[src/rtl/sync_fifo_param.sv]
// Single-clock FIFO with occupancy count, almost-full/almost-empty thresholds and sticky
// overflow/underflow flags. Define SYNC_FIFO_FWFT_EN for first-word-fall-through reads.
module sync_fifo_param #(
    parameter int DATA_W    = 8,
    parameter int DEPTH     = 16,
    parameter int AF_THRESH = 14,
    parameter int AE_THRESH = 2,
    localparam int AW       = $clog2(DEPTH)
) (
    input  logic              clk,
    input  logic              res,
    input  logic              wr_en,
    input  logic [DATA_W-1:0] wr_data,
    input  logic              rd_en,
    input  logic              err_clr,
    output logic [DATA_W-1:0] rd_data,
    output logic              rd_valid,
    output logic              full,
    output logic              empty,
    output logic              almost_full,
    output logic              almost_empty,
    output logic [AW:0]       count,
    output logic              overflow,
    output logic              underflow
);

    generate
        if (DEPTH < 32'sd2 || (DEPTH & (DEPTH - 32'sd1)) != 32'sd0) begin : g_bad_depth
            $fatal(1, "sync_fifo_param: DEPTH must be a power of 2 and >= 2");
        end
        if (AF_THRESH < 32'sd1 || AF_THRESH > DEPTH) begin : g_bad_af
            $fatal(1, "sync_fifo_param: AF_THRESH must be in 1..DEPTH");
        end
        if (AE_THRESH < 32'sd0 || AE_THRESH > DEPTH - 32'sd1) begin : g_bad_ae
            $fatal(1, "sync_fifo_param: AE_THRESH must be in 0..DEPTH-1");
        end
        if (DATA_W < 32'sd1) begin : g_bad_dw
            $fatal(1, "sync_fifo_param: DATA_W must be >= 1");
        end
    endgenerate

    localparam logic [AW-1:0] PTR_ONE   = AW'(1'b1);
    localparam logic [AW:0]   CNT_ONE   = (AW + 1)'(1'b1);
    localparam logic [AW:0]   CNT_DEPTH = (AW + 1)'(DEPTH);
    localparam logic [AW:0]   CNT_AF    = (AW + 1)'(AF_THRESH);
    localparam logic [AW:0]   CNT_AE    = (AW + 1)'(AE_THRESH);

    logic [DATA_W-1:0] mem_r [DEPTH];
    logic [AW-1:0]     wr_ptr_r;
    logic [AW-1:0]     rd_ptr_r;
    logic [AW:0]       count_r;
    logic [AW:0]       count_next_s;
    logic              full_r;
    logic              empty_r;
    logic              af_r;
    logic              ae_r;
    logic              ovf_r;
    logic              udf_r;
    logic              wr_acc_s;
    logic              rd_acc_s;

    // Accept decisions use only registered flags; occupancy follows the accepted ops
    always_comb begin
        wr_acc_s     = wr_en && !full_r;
        rd_acc_s     = rd_en && !empty_r;
        count_next_s = count_r;
        case ({wr_acc_s, rd_acc_s})
            2'b10:   count_next_s = count_r + CNT_ONE;
            2'b01:   count_next_s = count_r - CNT_ONE;
            default: count_next_s = count_r;
        endcase
    end

    // Pointers, occupancy and status flags (flags pre-decoded so outputs come straight from flops)
    always_ff @(posedge clk or posedge res) begin
        if (res) begin
            wr_ptr_r <= '0;
            rd_ptr_r <= '0;
            count_r  <= '0;
            full_r   <= 1'b0;
            empty_r  <= 1'b1;
            af_r     <= 1'b0;
            ae_r     <= 1'b1;
        end else begin
            if (wr_acc_s) wr_ptr_r <= wr_ptr_r + PTR_ONE;
            if (rd_acc_s) rd_ptr_r <= rd_ptr_r + PTR_ONE;
            count_r <= count_next_s;
            full_r  <= (count_next_s == CNT_DEPTH);
            empty_r <= (count_next_s == '0);
            af_r    <= (count_next_s >= CNT_AF);
            ae_r    <= (count_next_s <= CNT_AE);
        end
    end

    // Sticky error flags; a new error event takes priority over a clear
    always_ff @(posedge clk or posedge res) begin
        if (res) begin
            ovf_r <= 1'b0;
            udf_r <= 1'b0;
        end else begin
            if (wr_en && full_r)  ovf_r <= 1'b1;
            else if (err_clr)     ovf_r <= 1'b0;
            if (rd_en && empty_r) udf_r <= 1'b1;
            else if (err_clr)     udf_r <= 1'b0;
        end
    end

    // Storage array, intentionally not reset
    always_ff @(posedge clk) begin
        if (wr_acc_s) mem_r[wr_ptr_r] <= wr_data;
    end

`ifdef SYNC_FIFO_FWFT_EN
    assign rd_data  = mem_r[rd_ptr_r];
    assign rd_valid = !empty_r;
`else
    logic [DATA_W-1:0] rd_data_r;
    logic              rd_valid_r;

    // Registered read port: data lands one cycle after the pop, valid pulses for that cycle
    always_ff @(posedge clk or posedge res) begin
        if (res) begin
            rd_data_r  <= '0;
            rd_valid_r <= 1'b0;
        end else begin
            rd_valid_r <= rd_acc_s;
            if (rd_acc_s) rd_data_r <= mem_r[rd_ptr_r];
        end
    end

    assign rd_data  = rd_data_r;
    assign rd_valid = rd_valid_r;
`endif

    assign full         = full_r;
    assign empty        = empty_r;
    assign almost_full  = af_r;
    assign almost_empty = ae_r;
    assign count        = count_r;
    assign overflow     = ovf_r;
    assign underflow    = udf_r;

endmodule
[config.mk]
export PLATFORM = ihp-sg13g2
export DESIGN_NAME = sync_fifo_param
export DESIGN_NICKNAME = d
export VERILOG_FILES = /design/src/rtl/sync_fifo_param.sv
export SDC_FILE = /design/constraint.sdc
export NUM_CORES = 1
export LEC_CHECK = 0
export BUFFER_PORTS_ARGS = -buffer_cell sg13g2_buf_4
export CAP_MARGIN = 20
export CORE_ASPECT_RATIO = 0.75
export CORE_UTILIZATION = 50
export DETAILED_ROUTE_END_ITERATION = 10
export PLACE_DENSITY = 0.72
export SLEW_MARGIN = 20
export SYNTH_ARGS = -nofsm -noshare
export SYNTH_HDL_FRONTEND = slang
export SYNTH_SLANG_ARGS = --single-unit
[constraint.sdc]
create_clock -name clk -period 1 [get_ports clk]
set_input_delay 0.1 -clock clk [delete_from_list [all_inputs] [get_ports clk]]
set_output_delay 0.1 -clock clk [all_outputs]
set_load 0.03 [all_outputs]
==> summary.txt, run 1 <==
Timing
  • Setup Skew: 7.067 ps
  • Worst Tran Pin Value: 216.5 ps
  • Final worst path period share: 110.5%
  • RSZ-0062 raised after global routing: yes
  • Fin crit period: 1105 ps
  • Slew Viols, Final: 0
  • Hold_ws: 51.03 ps
  • Worst slew margin: 91.37%
  • Max-fanout violation count: 1
  • FMAX: 905.2 MHz
  • Number of failing hold endpoints at the final stage: 0
  • Final worst setup slack: -104.7 ps
  • Final setup vio count: 105

Setup path
  • Critical path's largest stage delay: between 200 and 250 ps
  • CP most frequent cell: buf_2
  • WS Path Type: flip-flop to flip-flop
  • CP Launch Point: full$_DFF_PP0_
  • Worst path cell trace: nor2b_2 -> buf_2 -> buf_8 -> and4_2 -> or2_1 -> buf_2 -> xnor2_1
  • CP Capture Type: flip-flop
  • Arrival time worst endpoint: 1340 ps
  • R2R Path Start: full$_DFF_PP0_
  • Critical path required time: 1240 ps
  • Startpoint types: flip-flop
  • Crit Path Max Fanout: 5
  • Slowest-stage cell, CP: and4_2
  • Reg2Reg Depth: 7
  • Worst reg-to-reg setup slack: -100 ps

Routing
  • First drt pass iteration count: 4
  • DR iter-0 viols: 187
  • Top sig layer: Metal5
  • Antenna viol nets, final: 0
  • DRC errors left: 0
  • Metal2 WL: 12,450 um
  • Wirelength per Cell: 29.46 um
  • Final WL: 24,480 um
  • DR vias: 4,874
  • Metal3 wire length: 11,490 um
  • Via-per-instance ratio: between 5 and 6
  • Metal4 WL post-DR: 475 um

Floorplan
  • Chip Height: 176.6 um
  • Well Taps: 0
  • Number of placed I/O pins: 33
  • Initial Util: 50.81%
  • Die ar.: 39,530 um2
  • Cell Rows: 37
  • Die width: 223.8 um
  • Core region area: 26,320 um2

Status
  • Status: finished, violations left
  • Failing checks: max-fanout violations, negative setup slack

Worst hold path
  • HP Start: wr_en
  • Worst hold-check path type: primary input to flip-flop
  • Worst hold stages: 4

Pwr
  • Clock Power Share: 23.6%
  • Net Sw Frac: about 22%
  • Worst vdd ir: 25.89 mV
  • LEAKAGE: 0.7085 uW
  • Sw power: 6475 uW
  • Flop pwr share: a little under half
  • Comb power frac: 28.8%
  • Power per cell area: 1648 nW/um2
  • Power Internal: 22,470 uW

Yosys
  • Cell variety after synth: 33
  • Primary FF master, synth: dfrbpq_1
  • Register area share after synthesis: 57.16%
  • Synthesized area: around 13,000 um2
  • Yosys warns: 1
  • #FFs+latches synth: 156
  • Mean Syn Cell Area: around 24 um2
  • Cells after Synth: around 550

CTS
  • CTS sink count: 156
  • Clock slew at reported path FFs: 30 ps
  • CTS tree: built
  • CTS H-Tree Depth: 5
  • Clk buf depth: 3
  • Cts bufs inserted: 49
  • Clock root cell: buf_8
  • Clock Latency Late Sink: around 370 ps

Placement
  • Port bufs: 32
  • Final GP Congestion: 0.4601
  • Placed insts: between 700 and 800
  • Hpwl dp: 17,410 um

Global route
  • Vias in the first global route: 5,275
  • Total gr overflow: 0
  • Gr usage total: 8.344%
  • Largest net degree at the start of global routing: 17
  • Initial antenna violation count: 0
  • First-pass GRT wire length: 37,250 um

Final layout
  • Final Non-Filler Cells: 831
  • # diodes: 0
  • Fraction of layout cells with a size suffix above 1: between 20% and 30%
  • Fillers: 1,157
  • Final #Nets: approximately 840
  • Synth-to-layout area growth: 31.33%

Flow run
  • Max cap viols: 0
==> final timing paths <==
| check | end |
|---|---|
| min in group asynchronous | wr_ptr_r[1]$_DFFE_PP0P_ |
| min | wr_ptr_r[0]$_DFFE_PP0P_ |
| max in group asynchronous | rd_data[7]$_DFFE_PP0P_ |
| max | count[2]$_DFF_PP0_ |
| min reg2reg | mem_r[9][0]$_DFFE_PP_ |
| max reg2reg | count[2]$_DFF_PP0_ |
==> registers in the layout, indices dropped and copies added (netlist names) <==
| signal | cells |
|---|---|
| almost_empty | 1 |
| almost_full | 1 |
| count | 5 |
| empty | 1 |
| full | 1 |
| mem_r | 128 |
| overflow | 1 |
| rd_data | 8 |
| rd_ptr_r | 4 |
| rd_valid | 1 |
| underflow | 1 |
| wr_ptr_r | 4 |
==> layout make-up <==
class                      instances  area [um2]  share of cell area [%]
multi-input combinational        322        5175                   29.47
tie                              128       929.0                   5.290
clock inverter                     4       21.77                  0.1240
clock buffer                      50        1511                   8.607
timing repair buffer             159        2203                   12.54
sequential                       156        7651                   43.57
inverter                          12       68.95                  0.3926
==> Yosys cell counts, types with 10 or more instances <==
| library cell | n | area, um2 |
|---|---|---|
| dfrbpq_1 | 156 | 7642 |
| mux2_1 | 151 | 2740 |
| buf_1 | 23 | 166.9 |
| mux4_1 | 22 | 838.3 |
| o21ai_1 | 20 | 181.4 |
| buf_2 | 18 | 163.3 |
| nand2b_1 | 16 | 145.2 |
| nor2b_1 | 14 | 127.0 |
| nor2_1 | 13 | 94.35 |
| a21oi_1 | 12 | 108.9 |
| inv_1 | 12 | 65.32 |
| a22oi_1 | 11 | 119.3 |
| buf_4 | 11 | 159.7 |
| xnor2_1 | 11 | 159.7 |
| nand2_1 | 10 | 72.58 |
==> power by group through the flow <==
stage	Sequential (uW)	Clock [uW]	Combinational (uW)
CTS	13700	6900	7960
floorplan	13500	0	5480
global route	14000	7210	8940
global placement	13700	0	7550
finish	13800	6840	8340
detailed placement	13800	0	7690
==> critical path, delay by kind of cell (launching register included) <==
family                    cells  cell delay (ps)
and+or+nand+nor               3              430
buffers and inverters         3              280
DFF                           1              190
xor gates and xnor gates      1               80
==> timing repair <==
item,4_1_cts,5_1_grt
pin swaps,15,19
setup buffers,8,14
endpoints found under the hold margin,20,0
gates resized for setup,35,29
hold buffers,9,0
endpoints found under the setup margin,143,149
==> per-layer routing <==
| layer | track usage [%] | vias to the layer above |
|---|---|---|
| Metal5 | 0 | - |
| Metal4 | 0.1470 | 8 |
| Metal3 | 14.31 | 61 |
| Metal2 | 19.50 | 2280 |
| Metal1 | - | 2525 |
==> placed cells by master, fill, tap and decap left out, types with 11 or more instances in the layout <==
master / n
xnor2_1: 11
inv_1: 14
buf_4: 40
buf_16: 19
nor2b_1: 11
mux4_1: 22
nand2b_1: 16
dfrbpq_1: 151
a21oi_1: 11
buf_2: 22
mux2_1: 151
buf_8: 65
o21ai_1: 20
tiehi: 128
a22oi_1: 11
buf_1: 54
==> through the flow <==
step	worst slack (ps)	instance area, um2	setup TNS, ps	utilization (%)	total power (uW)
floorplan	0.4077	14310	0	-	18970
global placement	-173.3	15390	-9629	58.47	21230
detailed placement	-170.7	15390	-10210	58.47	21460
CTS	-91.62	17290	-3859	65.69	28600
global route	-147.7	17560	-10870	66.73	30140
finish	-104.7	17560	-3589	66.73	28940
==> kinds of logic (layout without fill, tap and decap cells) <==
| kind of cell | Yosys count | count (layout) | synth area share (%) |
|---|---|---|---|
| multiplexers | 173 | 173 | 26.76 |
| flip-flops | 156 | 156 | 57.16 |
| AND/OR/NAND/NOR | 89 | 89 | 6.297 |
| buffers and inverters | 68 | 225 | 4.858 |
| AO/OA/AOI/OAI | 46 | 46 | 3.349 |
| XOR/XNOR | 14 | 14 | 1.520 |
| other | 1 | 128 | 0.05428 |
Note: power is estimated with default switching activity, not from simulation.
==> run 2, diff against run 1 <==
--- a/config.mk
+++ b/config.mk
@@ -10,6 +10,7 @@
 export CORE_ASPECT_RATIO = 0.75
 export CORE_UTILIZATION = 50
 export DETAILED_ROUTE_END_ITERATION = 10
+export HOLD_SLACK_MARGIN = 0.06
 export PLACE_DENSITY = 0.72
 export SLEW_MARGIN = 20
 export SYNTH_ARGS = -nofsm -noshare
==> summary.txt, run 2 (synthesis results as in run 1) <==
Worst hold path
  • Worst hold stages: 3
  • Worst hold-check path type: primary input to flip-flop

Timing
  • Final worst path period share: 109.7%
  • Slew Viols, Final: 0
  • Worst slew margin: between 90% and 100%
  • RSZ-0062 raised after global routing: yes
  • Max-fanout violation count: 1
  • Number of failing hold endpoints at the final stage: 0
  • Setup Skew: roughly 5.6 ps
  • Hold_ws: 93.45 ps
  • Fin crit period: 1097 ps
  • FMAX: around 900 MHz
  • Final worst setup slack: -96.96 ps
  • Worst Tran Pin Value: 217.8 ps
  • Final setup vio count: about 110

Floorplan
  • Chip Height: 176.6 um
  • Die ar.: around 40,000 um2
  • Core region area: 26,320 um2
  • Initial Util: 50.81%
  • Well Taps: 0
  • Die width: about 220 um
  • Cell Rows: 37
  • Number of placed I/O pins: 33

CTS
  • Clock root cell: buf_8
  • CTS H-Tree Depth: 5
  • Clk buf depth: 3
  • CTS tree: built
  • Cts bufs inserted: 49
  • CTS sink count: 156
  • Clock slew at reported path FFs: 30 ps
  • Clock Latency Late Sink: 370 ps

Setup path
  • CP most frequent cell: buf_2
  • Startpoint types: flip-flop
  • Crit Path Max Fanout: 5
  • Arrival time worst endpoint: 1340 ps
  • Worst reg-to-reg setup slack: -100 ps
  • CP Capture Type: flip-flop
  • Critical path required time: 1240 ps
  • Reg2Reg Depth: 7
  • Worst path cell trace: nor2b_2 -> buf_2 -> buf_8 -> and4_2 -> or2_1 -> buf_2 -> xnor2_1
  • Slowest-stage cell, CP: and4_2
  • Critical path's largest stage delay: 220 ps
  • WS Path Type: flip-flop to flip-flop

Routing
  • Antenna viol nets, final: 0
  • Metal4 WL post-DR: 306 um
  • Metal2 WL: 12,670 um
  • Metal3 wire length: around 12,000 um
  • DR vias: 4,878
  • First drt pass iteration count: 6
  • Via-per-instance ratio: 5.863
  • Wirelength per Cell: 29.46 um
  • DR iter-0 viols: about 190
  • DRC errors left: 0
  • Final WL: roughly 25,000 um

Placement
  • Final GP Congestion: between 0.4 and 0.5
  • Hpwl dp: 17,410 um
  • Port bufs: 32
  • Dpl ws: -170.7 ps
  • Cell Area, Placed: 15,390 um2

Final layout
  • Final #Nets: around 840
  • Finished Cell Area: 17,580 um2
  • # diodes: 0
  • Fraction of layout cells with a size suffix above 1: 21.88%
  • Most flop-heavy register: mem_r
  • Max FFs per register: around 130
  • Synth-to-layout area growth: 31.46%
  • Fillers: 1,157
  • Most frequent cells in the layout: mux2_1 (151), dfrbpq_1 (151), tiehi (128), buf_8 (65), buf_1 (54)

Pwr
  • Power per cell area: 1648 nW/um2
  • LEAKAGE: roughly 0.71 uW
  • Worst vdd ir: 25.96 mV

Status
  • Failing checks: max-fanout violations, negative setup slack
  • Status: finished, violations left

Global route
  • Largest net degree at the start of global routing: 17
  • Initial antenna violation count: 0
  • First-pass GRT wire length: 37,350 um
  • Total gr overflow: 0
  • Gr usage total: 8.364%
  • Vias in the first global route: 5,282

Flow run
  • Max cap viols: 0
## run 2: changes by cell type in the layout (fill, tap and decap cells not counted), sizes merged
cell | before | now
dlygate4sd3 | 9 | 10
## run 2: worst paths after layout
path	from	to
setup / recovery	full$_DFF_PP0_	count[2]$_DFF_PP0_
hold / removal	wr_data[0]	mem_r[3][0]$_DFFE_PP_
setup reg to reg	full$_DFF_PP0_	count[2]$_DFF_PP0_
hold reg to reg	mem_r[9][0]$_DFFE_PP_	mem_r[9][0]$_DFFE_PP_
max in group asynchronous	res	rd_data[7]$_DFFE_PP0P_
min in group asynchronous	res	wr_ptr_r[1]$_DFFE_PP0P_
## run 2: per-stage QoR
step | TNS, ps | cells | total power [uW] | utilization (%)
6_report | -3650 | 832 | 28970 | 66.79
5_1_grt | -10970 | 832 | 30150 | 66.79
4_1_cts | -3923 | 820 | 28610 | 65.75
3_5_place_dp | -10210 | 750 | 21460 | 58.47
3_3_place_gp | -9629 | 750 | 21230 | 58.47
2_1_floorplan | 0 | 674 | 18970 | -
## run 2: layout make-up
type / instances / area [um2] / share of cell area, %
Clock buffer: 50 / 1511 / 8.599
Clock inverter: 4 / 21.77 / 0.1239
Inverter: 12 / 68.95 / 0.3923
Multi-Input combinational cell: 322 / 5175 / 29.44
Sequential cell: 156 / 7651 / 43.53
Tie cell: 128 / 929.0 / 5.285
Timing Repair Buffer: 160 / 2219 / 12.63
## run 2: power by group
part           internal, uW  total, uW  switching (uW)
registers             12600      13800            1200
logic                  5150       8360            3210
clock network          4760       6850            2090
## run 2: layer usage
| layer | track usage (%) | up-vias | share of wire [%] |
|---|---|---|---|
| Metal3 | 14.37 | 65 | 47 |
| Metal2 | 19.52 | 2282 | 52 |
| Metal1 | - | 2529 | - |
| Metal4 | 0.1470 | 2 | 1.2 |
| Metal5 | 0 | - | 0.024 |
## run 2: critical path: cells and delay by family (launching register included)
family,cells,cell delay [ps]
flops,1,190
buf+inv,3,280
simple gates,3,430
xor+xnor,1,80
## run 2: repair_timing
item / 4_1_cts / 5_1_grt
endpoints found under the setup margin: 143 / 149
gates resized for setup: 35 / 29
endpoints found under the hold margin: 37 / 0
hold buffers: 10 / 0
setup buffers: 8 / 14
pin swaps: 15 / 19
==> run 3, diff against run 2 <==
--- a/config.mk
+++ b/config.mk
@@ -8,6 +8,7 @@
 export BUFFER_PORTS_ARGS = -buffer_cell sg13g2_buf_4
 export CAP_MARGIN = 20
 export CORE_ASPECT_RATIO = 0.75
+export CORE_MARGIN = 24
 export CORE_UTILIZATION = 50
 export DETAILED_ROUTE_END_ITERATION = 10
 export HOLD_SLACK_MARGIN = 0.06
==> summary.txt, run 3 (synthesis results as in run 1) <==
Status
  • Status: finished, violations left
  • Failing checks: max-fanout violations, negative setup slack

Placement
  • Final GP Congestion: 0.4475
  • Cell Area, Placed: 15,350 um2
  • Hpwl dp: 17,940 um
  • Port bufs: 32

Setup path
  • Arrival time worst endpoint: 1380 ps
  • CP bufs+invs: 2
  • Startpoint types: flip-flop
  • R2R Path Start: full$_DFF_PP0_
  • CP Capture Type: flip-flop
  • Worst path cell trace: nor2b_2 -> nand2_2 -> buf_4 -> nor3_2 -> buf_8 -> mux2_1
  • Top delay family on crit path: simple AND/OR/NAND/NOR gates
  • WS Path Type: flip-flop to flip-flop
  • CP Launch Point: full$_DFF_PP0_
  • Slowest-stage cell, CP: dfrbpq_2
  • Critical path's largest stage delay: 190 ps
  • Critical path required time: 1250 ps
  • Crit Path Max Fanout: 5

Routing
  • First drt pass iteration count: 4
  • DRC errors left: 0
  • Via-per-instance ratio: 5.933
  • DR vias: approximately 4,900
  • Antenna viol nets, final: 0
  • DR iter-0 viols: 270
  • Final WL: 25,710 um
  • Wirelength per Cell: ~31 um

Final layout
  • Max FFs per register: 128
  • Commonest non-fill, non-tap cell in the layout: dfrbpq_1
  • Fraction of layout cells with a size suffix above 1: 21.91%
  • Most frequent cells in the layout: dfrbpq_1 (151), mux2_1 (150), tiehi (128), buf_8 (70), buf_1 (55)
  • Final #Nets: approximately 840
  • Finished Cell Area: 17,590 um2
  • Most flop-heavy register: mem_r
  • # diodes: 0
  • Synth-to-layout area growth: 31.52%

Timing
  • Worst Tran Pin Value: 239.0 ps
  • Final worst setup slack: -133.6 ps
  • Max-fanout violation count: 1
  • Final worst path period share: 113.4%
  • RSZ-0062 raised after global routing: yes
  • Number of failing hold endpoints at the final stage: 0
  • Slew Viols, Final: 0
  • Fin crit period: between 1000 and 1500 ps
  • Final setup vio count: 126
  • Hold_ws: approximately 92 ps
  • Worst slew margin: between 90% and 100%
  • FMAX: 882.1 MHz
  • Setup Skew: 8.392 ps

CTS
  • Clock root cell: buf_8
  • CTS H-Tree Depth: 5
  • Clk buf depth: 3
  • CTS sink count: about 160
  • CTS tree: built
  • Cts bufs inserted: 49
  • Clock Latency Late Sink: 370 ps
  • Clock slew at reported path FFs: 30 ps

Global route
  • Total gr overflow: 0
  • Largest net degree at the start of global routing: 17
  • Initial antenna violation count: 0
  • First-pass GRT wire length: about 38,000 um
  • Gr usage total: 7.550%
  • Vias in the first global route: 5,156

Floorplan
  • Die width: 236.8 um
  • Well Taps: 0
  • Initial Util: a little over half
  • Cell Rows: 36
  • Chip Height: 189.6 um
  • Number of placed I/O pins: 33
  • Die ar.: 44,910 um2
  • Core region area: 25,670 um2

Worst hold path
  • HP Start: wr_data[6]
  • Worst hold-check path type: primary input to flip-flop

Pwr
  • Overall power: 29,070 uW
  • Worst vdd ir: around 37 mV
  • Power per cell area: 1653 nW/um2
  • LEAKAGE: 0.6794 uW

Flow run
  • Max cap viols: 0
-- run 3: cell count changes in the layout (fill, tap and decap cells not counted), sizes merged --
cell,previous run,this run
dlygate4sd3,10,7
buf,200,197
-- run 3: what timing repair did --
item	4_1_cts	5_1_grt
setup buffers	9	12
hold endpoints to repair	15	0
endpoints found under the setup margin	135	148
pin swaps	3	15
hold buffers	7	0
gates resized for setup	21	46
-- run 3: metal layers --
| layer | global-route usage [%] | wire length (um) | share of wire [%] | up-vias |
|---|---|---|---|---|
| Metal1 | - | - | - | 2523 |
| Metal5 | 0 | 0 | 0 | - |
| Metal4 | 0.01925 | 820 | 3.2 | 0 |
| Metal2 | 18.62 | 13420 | 52 | 2253 |
| Metal3 | 12.18 | 11470 | 45 | 125 |
-- run 3: tightest hold or removal path, stage by stage --
cell and delay, ps:
buf_4 60, buf_1 130, mux2_1 140
-- run 3: power by group --
group	total, uW	switching (uW)	internal, uW
registers	13800	1240	12600
logic	8380	3260	5120
clock network	6880	2120	4760
-- run 3: final cells by class --
type	instances	area, um2
inverters	12	67.13
flip-flops and latches	156	7651
multi-input cells	322	5196
tie cells	128	929.0
clock buffers	50	1511
clock inverters	4	21.77
fillers	1035	8085
repair buffers	154	2208
-- run 3: path summary, 6_finish.rpt --
path	end	cells past startpoint	slack, ps
setup / recovery	mem_r[6][5]$_DFFE_PP_	6	-130
hold / removal	mem_r[12][6]$_DFFE_PP_	3	90
setup reg to reg	mem_r[6][5]$_DFFE_PP_	6	-130
hold reg to reg	mem_r[3][5]$_DFFE_PP_	1	320
max in group asynchronous	rd_data[4]$_DFFE_PP0P_	3	600
min in group asynchronous	full$_DFF_PP0_	2	120
-- run 3: through the flow --
stage / worst slack, ps / utilization [%] / setup TNS [ps] / instances
2_1_floorplan: 0.4077 / - / 0 / 674
3_3_place_gp: -171.0 / 59.80 / -6671 / 747
3_5_place_dp: -184.6 / 59.80 / -9995 / 747
4_1_cts: -92.88 / 66.89 / -3650 / 817
5_1_grt: -189.3 / 68.50 / -17240 / 826
6_report: -133.6 / 68.50 / -9944 / 826
